## config.mk

```make
export PLATFORM = ihp-sg13g2
export DESIGN_NAME = riscv_memory_arbiter
export DESIGN_NICKNAME = d
export VERILOG_FILES = /design/src/rtl/riscv_memory_arbiter.sv
export SDC_FILE = /design/constraint.sdc
export NUM_CORES = 1
export LEC_CHECK = 0
export BUFFER_PORTS_ARGS = -buffer_cell sg13g2_buf_4
export CORE_ASPECT_RATIO = 0.5
export CORE_MARGIN = 20
export CORE_UTILIZATION = 37
export DETAILED_ROUTE_END_ITERATION = 6
export PLACE_DENSITY = 0.95
export SYNTH_ARGS = -nofsm -noshare
export SYNTH_HDL_FRONTEND = slang
export SYNTH_SLANG_ARGS = --single-unit
```

## constraint.sdc

```tcl
create_clock -name clock -period 1.8 [get_ports clock]
set_input_delay 0.09 -clock clock [delete_from_list [all_inputs] [get_ports clock]]
set_output_delay 0.09 -clock clock [all_outputs]
set_load 0.05 [all_outputs]
```

## src/rtl/riscv_memory_arbiter.sv

```systemverilog
// riscv_memory_arbiter: shares one memory port between an instruction cache
// (port 0) and a data cache (port 1), with one transaction outstanding at a time.
// Port 1 wins ties by default. Each port has a starve counter, and a port whose
// counter reaches STARVE_LIMIT wins the next arbitration. If both ports are at
// the limit, port 0 wins.
// Optional macro RISCV_ARBITER_ROUND_ROBIN_EN replaces fixed priority with a
// last-winner register. On a tie, the port that did not win last gets the grant.
module riscv_memory_arbiter #(
  parameter int STARVE_LIMIT = 8
) (
  input  logic        clock,
  input  logic        reset,
  input  logic [31:0] p0_address,
  input  logic        p0_read,
  input  logic        p0_write,
  input  logic [31:0] p0_out,
  output logic [31:0] p0_in,
  output logic        p0_ready,
  output logic [31:0] p0_address_requested,
  input  logic [31:0] p1_address,
  input  logic        p1_read,
  input  logic        p1_write,
  input  logic [31:0] p1_out,
  output logic [31:0] p1_in,
  output logic        p1_ready,
  output logic [31:0] p1_address_requested,
  output logic [31:0] memory_address,
  output logic        memory_read,
  output logic        memory_write,
  output logic [31:0] memory_out,
  input  logic [31:0] memory_in,
  input  logic        memory_ready,
  input  logic [31:0] memory_address_requested
);

  typedef enum logic [1:0] {IDLE = 2'd0, BUSY0 = 2'd1, BUSY1 = 2'd2} state_t;

  localparam logic [7:0] LIMIT = 8'(STARVE_LIMIT);

  state_t     r_state;
  state_t     w_next_state;
  logic [7:0] r_starve0;
  logic [7:0] r_starve1;
  logic       w_req0, w_req1;
  logic       w_pend0, w_pend1;
  logic       w_arb;
  logic       w_done0, w_done1;
  logic       w_force0, w_force1;
  logic       w_grant0, w_grant1;

  // Saturating starve count: cleared on grant or when the port is not waiting.
  function automatic logic [7:0] starve_next(input logic pend, input logic grant,
                                             input logic [7:0] cnt);
    if (!pend || grant) return 8'd0;
    else if (cnt >= LIMIT) return LIMIT;
    else return cnt + 8'd1;
  endfunction

  assign w_req0 = p0_read | p0_write;
  assign w_req1 = p1_read | p1_write;
  // The owner's held request is never pending. This also excludes the owner in
  // its own completion cycle.
  assign w_pend0  = w_req0 && (r_state != BUSY0);
  assign w_pend1  = w_req1 && (r_state != BUSY1);
  // Gating with reset keeps every output at 0 while reset is asserted.
  assign w_arb    = reset && ((r_state == IDLE) || memory_ready);
  assign w_done0  = reset && (r_state == BUSY0) && memory_ready;
  assign w_done1  = reset && (r_state == BUSY1) && memory_ready;
  assign w_force0 = w_pend0 && (r_starve0 >= LIMIT);
  assign w_force1 = w_pend1 && (r_starve1 >= LIMIT);

`ifdef RISCV_ARBITER_ROUND_ROBIN_EN
  logic r_last;  // 1 when port 1 won the most recent grant

  // Remember the last winner so that ties alternate.
  always_ff @(posedge clock or negedge reset) begin
    if (!reset) r_last <= 1'b1;
    else if (w_grant0 || w_grant1) r_last <= w_grant1;
  end
`endif

  // Grant selection: starve override first, then the tie rule.
  always_comb begin
    w_grant0 = 1'b0;
    w_grant1 = 1'b0;
    if (w_arb) begin
      if (w_force0) w_grant0 = 1'b1;
      else if (w_force1) w_grant1 = 1'b1;
      else if (w_pend0 && w_pend1) begin
`ifdef RISCV_ARBITER_ROUND_ROBIN_EN
        if (r_last) w_grant0 = 1'b1;
        else w_grant1 = 1'b1;
`else
        w_grant1 = 1'b1;
`endif
      end
      else if (w_pend1) w_grant1 = 1'b1;
      else if (w_pend0) w_grant0 = 1'b1;
    end
  end

  // State register.
  always_ff @(posedge clock or negedge reset) begin
    if (!reset) r_state <= IDLE;
    else r_state <= w_next_state;
  end

  // Next state, one-cycle issue strobes and response routing.
  always_comb begin
    w_next_state         = r_state;
    memory_address       = 32'd0;
    memory_out           = 32'd0;
    memory_read          = 1'b0;
    memory_write         = 1'b0;
    p0_ready             = w_done0;
    p1_ready             = w_done1;
    p0_in                = 32'd0;
    p1_in                = 32'd0;
    p0_address_requested = 32'd0;
    p1_address_requested = 32'd0;
    if (w_done0) begin
      p0_in                = memory_in;
      p0_address_requested = memory_address_requested;
    end
    if (w_done1) begin
      p1_in                = memory_in;
      p1_address_requested = memory_address_requested;
    end
    if (w_grant0) begin
      w_next_state   = BUSY0;
      memory_address = p0_address;
      memory_out     = p0_out;
      memory_write   = p0_write;
      memory_read    = p0_read && !p0_write;
    end else if (w_grant1) begin
      w_next_state   = BUSY1;
      memory_address = p1_address;
      memory_out     = p1_out;
      memory_write   = p1_write;
      memory_read    = p1_read && !p1_write;
    end else if (w_done0 || w_done1) begin
      w_next_state = IDLE;
    end
  end

  // Starve counters for both ports.
  always_ff @(posedge clock or negedge reset) begin
    if (!reset) begin
      r_starve0 <= 8'd0;
      r_starve1 <= 8'd0;
    end else begin
      r_starve0 <= starve_next(w_pend0, w_grant0, r_starve0);
      r_starve1 <= starve_next(w_pend1, w_grant1, r_starve1);
    end
  end

endmodule

```

**Word level (Yosys, flattened, before mapping)**

Index checks and enable logic that the tools add are counted.

- Register bits after elaboration: 18
- Bits of input ports: 199
- Output and inout port bits: 196
- Word-level logic and storage cells: 65

- $add $sub $neg: 2
- Order comparisons: 2
- Equal/unequal tests: 4
- Multiplexer cells: 30
- Bitwise gates (word level): 2
- Reduce and logical (&&, ||, !) cells: 22

Operators by type and width:

| kind | number |
|---|---|
| $mux W32 | 8 |
| $mux W8 | 4 |
| $add A8 B1 Y8 const B | 2 |
| $ge A8 B4 Y1 const B | 2 |
| $mux W1 | 15 |
| $logic_and A1 B1 Y1 | 12 |
| $mux W2 | 3 |
| $logic_not A1 Y1 | 4 |
| $logic_or A1 B1 Y1 | 4 |
| $reduce_bool A3 Y1 | 1 |
| $eq A2 B1 Y1 const B | 1 |
| $eq A2 B2 Y1 const B | 1 |
| $logic_not A2 Y1 | 1 |
| $ne A2 B1 Y1 const B | 1 |
| $ne A2 B2 Y1 const B | 1 |
| $or A1 B1 Y1 | 2 |

**Longest topological paths before layout**

- Depth in word-level cells: 10
- Mapped depth: 7
- Depth with buffers taken out: 4

**Worst setup path after synthesis**

No wires, ideal clock.

- Path type: register to output
- Start: register r_state[1]
- End: output port memory_address[0]
- Arrival: 1.168 ns
- Required time: 1.710 ns
- Setup slack: 0.542 ns
- Cell stages (with the launch flop): 8
- Path buffers: 3
- Path through: dfrbpq_1 nor2b_2 or3_1 buf_2 nand2_2 buf_8 buf_16 o21ai_1

- Word-level cells in the longest chain between the ends: 9
- Elaborated cells between the ends (all ways): 23
- Those cells by class: eq/ne: 2; mux: 13; reduce/logical: 8

Ends and longest elaborated chain:

| item | RTL line | source |
|---|---|---|
| start, declared | 40 | `state_t r_state;` |
| start signal, assigned | 105 | `else r_state <= w_next_state;` |
| $ne A2 B2 Y1 or $ne A2 B1 Y1 (tied branches) | 64, 63 |  |
| $logic_and A1 B1 Y1 (on tied branches) | 64, 63 |  |
| $mux W1, or another cell as far along | 97 | `else if (w_pend1) w_grant1 = 1'b1;` |
| $mux W1 (on tied branches) | 89, 97 |  |
| $mux W1 (on tied branches) | 88, 89 |  |
| $mux W1 (on tied branches) | 87, 88 |  |
| $mux W1 (on tied branches) | 86, 87 |  |
| $mux W32 or $mux W1 (tied branches) | 135, 86 |  |
| $mux W32 (*) | 129 | `if (w_grant0) begin` |
| end, declared | 27 | `output logic [31:0] memory_address,` |

Every way passes the cells marked *; elsewhere a longest branch is shown, timed or not.

**Worst setup path in the final report**

- Start: register r_state[0]
- End: output port memory_address[5]

The elaborated chain is that of the path after synthesis.

==> results by group <==
Floorplan
  • IO Count: a little under 400
  • Tap Cells: 0
  • Area inside the core boundary: 0.0111 mm2
  • Placement Rows: 19
  • Die footprint: approximately 0.023 mm2
  • Width of the die: between 150 and 200 um
  • Initial cell density of the core: around 40%
  • Die span in y: 117 um

Yosys
  • Cell with the most instances after synthesis: sg13g2_and2_1
  • Number of cells produced by synthesis: around 430
  • Synthesized area per cell: 10.4 um2
  • Cell accounting for the most synthesized area: sg13g2_and2_1
  • Sequential area share after synthesis: roughly 6.7%
  • Synth top area cells: sg13g2_and2_1 27%, sg13g2_nand4_1 16%, sg13g2_o21ai_1 14%
  • Post-synth cell types: 30
  • Share of the synthesized area in the top cell type: 26.5%
  • Top cells by instance count after synthesis: 129 x sg13g2_and2_1, 68 x sg13g2_nand2_1, 68 x sg13g2_o21ai_1, 65 x sg13g2_nand4_1, 26 x sg13g2_buf_2
  • Cell area after technology mapping: 0.00441 mm2
  • Total of warnings raised by yosys: 1
  • Synthesis-stage register bit count: 6
  • Syn_nets: roughly 620
  • Leading register cell type out of synthesis: sg13g2_dfrbpq_1

Global route
  • Number of global-route vias before repair: 4623
  • Initial antenna violation count: 0
  • Pin count of the biggest net entering global routing: 9
  • Global router's overall resource usage: 16.9%
  • Congestion Overflow GR: 0
  • Global-route wire length before repair: 41700 um

Job
  • Number of violations of the max-capacitance limit: 0

Drt
  • Number of nets with antenna violations after routing: 0
  • Drc violations: 0
  • Routed Metal3 length: 12200 um
  • Total number of vias: 5050
  • Metal2 wire length: 15700 um
  • Detailed-routing iteration count for the pre-antenna-repair pass: 4
  • Via-to-Cell Ratio: 5.92
  • Average wire per standard cell: 35.2 um
  • Total Routed Length: 30100 um
  • Metal4 wire len: 2150 um
  • Top layer used by detailed routing: Metal5
  • Count of routing violations after the opening detailed-route iteration: 424

Clock network
  • TritonCTS clock tree: built
  • Maximum level of the CTS H-tree: 1
  • Number of clock sinks: 6
  • Clock Root Buffer: sg13g2_buf_8
  • Register clock-pin slew on the reported worst setup and hold paths: 20 ps
  • Maximum buffer depth of the clock tree: 2
  • Clock insertion delay at the later pin of the skew report: 120 ps
  • Inserted Clock Buffers: 3
  • Gates resized, CTS repair: 0
  • CTS hold repair buffers: 0
  • Total setup buffers inserted after CTS: 0

Power
  • Leakage component of the power: 212 nW
  • Net switching fraction of the power: 57.4%
  • Power density of the placed cells: 336 mW/mm2
  • Proportion of power drawn by flip-flops and latches: about 8.5%
  • Internal: 1.44 mW
  • Combinational power share: just under 90%
  • P_sw: 1.94 mW
  • Relative contribution of the clock network to total power: 4.8%
  • Worst vdd ir: slightly below 6 mV

Critical path
  • Data required time at the worst endpoint: 1710 ps
  • Endpoint class of the critical path: output pin
  • Critical Path Source Type: flip-flop
  • Setup CP Type: reg2out
  • Largest driver fanout on the critical path: 8
  • CP arrival: 1530 ps

Layout
  • Core utilization of the finished layout: 90.8%
  • Final Non-Filler Cells: 853
  • Area added between synthesis and finish: 128%
  • Number of nets in the finished design: 1054
  • Number of fill cells: 336
  • Antenna cell count: 0
  • Ratio of cells with drive above 1 in the final layout: 47.4%

STA
  • Pins over their fanout limit: 0
  • Final worst path period share: 90.0%
  • Final worst clock skew: between 0.9 and 1 ps
  • Worst Tran Pin Value: between 200 and 250 ps
  • Max Transition Viols Final: 0
  • Fmax achieved: 617 MHz
  • Final hold vios: 0
  • Minimum clock period after layout: 1620 ps
  • Total setup violations reported at the end of the flow: 0
  • Unrepaired setup endpoints after global routing: no
  • Aggregate negative setup slack: 0 ps
  • Slew HR: 91.1%

Place
  • DP HPWL: 27300 um
  • Placer's final routability congestion estimate: 0.743
  • I/O Buffers: between 300 and 400
  • Number of cells in the design after placement: between 800 and 900

Min path
  • Min-delay worst type: in2reg

Status
  • Run status: completed
==> cell families (layout without fill, tap and decap cells) <==
| logic type | Yosys count | count (layout) | share of synthesized area, % |
|---|---|---|---|
| flip-flops | 6 | 6 | 6.66 |
| AO/OA/AOI/OAI | 74 | 74 | 15.6 |
| XOR/XNOR | 2 | 2 | 0.658 |
| AND/OR/NAND/NOR | 286 | 286 | 58.8 |
| buffers and inverters | 57 | 485 | 18.3 |
==> layout make-up <==
class | count | area (um2) | area share [%]
multi-input combinational | 362 | 3310 | 33.0
inverter | 3 | 16.3 | 0.163
sequential | 6 | 294 | 2.93
clock buffer | 3 | 70.8 | 0.704
timing repair buffer | 479 | 6360 | 63.3
==> worst max-delay path: stages (launching register included) <==
cell and delay (ps):
sg13g2_dfrbpq_1 230, sg13g2_nor2b_1 140, sg13g2_nor2_1 190, sg13g2_nand2_2 160, sg13g2_buf_1 180, sg13g2_buf_1 170
sg13g2_o21ai_1 160, sg13g2_buf_4 170
==> power groups by stage <==
stage                     registers [mW]  clock network (mW)  logic [mW]
final                              0.286               0.163        2.92
after global routing               0.289               0.170        3.06
after CTS                          0.285               0.162        2.90
after detailed placement           0.284                   0        2.88
after global placement             0.277                   0        2.80
after floorplan                    0.273                   0        1.94
==> sequential cells by signal, indices dropped and copies added (netlist names) <==
| name | cells |
|---|---|
| r_starve0 | 4 |
| r_state | 2 |
==> worst paths after layout <==
kind	slack, ps	startpoint	cells after the start	endpoint
max reg2reg	550	r_state[1]	6	r_state[0]
min	320	p0_read	4	r_starve0[3]
min reg2reg	320	r_starve0[0]	1	r_starve0[0]
max in group asynchronous	1420	reset	2	r_starve0[2]
min in group asynchronous	360	reset	2	r_state[1]
max	180	r_state[0]	7	memory_address[5]
==> layout by cell type, fill, tap and decap left out, drive strengths merged <==
| master | count |
|---|---|
| buf | 482 |
| and2 | 129 |
| nand2 | 69 |
| o21ai | 68 |
| nand4 | 65 |
| nor2 | 9 |
| dfrbpq | 6 |
| inv | 3 |
| nand3 | 3 |
| nor2b | 3 |
| or2 | 2 |
| nand2b | 2 |
| a22oi | 2 |
| a21oi | 2 |
| a21o | 1 |
| nor3 | 1 |
| xnor2 | 1 |
| xor2 | 1 |
| or3 | 1 |
| a221oi | 1 |
| and3 | 1 |
| nand3b | 1 |
==> stage by stage <==
step	power (mW)	hold slack, ps	worst slack, ps	area [um2]
after floorplan	2.21	187	542	4410
final	3.37	318	179	10000
after global routing	3.51	322	80.6	10000
after global placement	3.08	284	490	9980
after CTS	3.35	302	220	10000
after detailed placement	3.16	319	387	9980
==> metal layers <==
metal / track usage (%) / vias up
Metal1: - / 2313
Metal2: 45.9 / 2408
Metal3: 23.5 / 325
Metal4: 1.15 / 4
Metal5: 0 / -
Note: power is estimated with default switching activity, not from simulation.
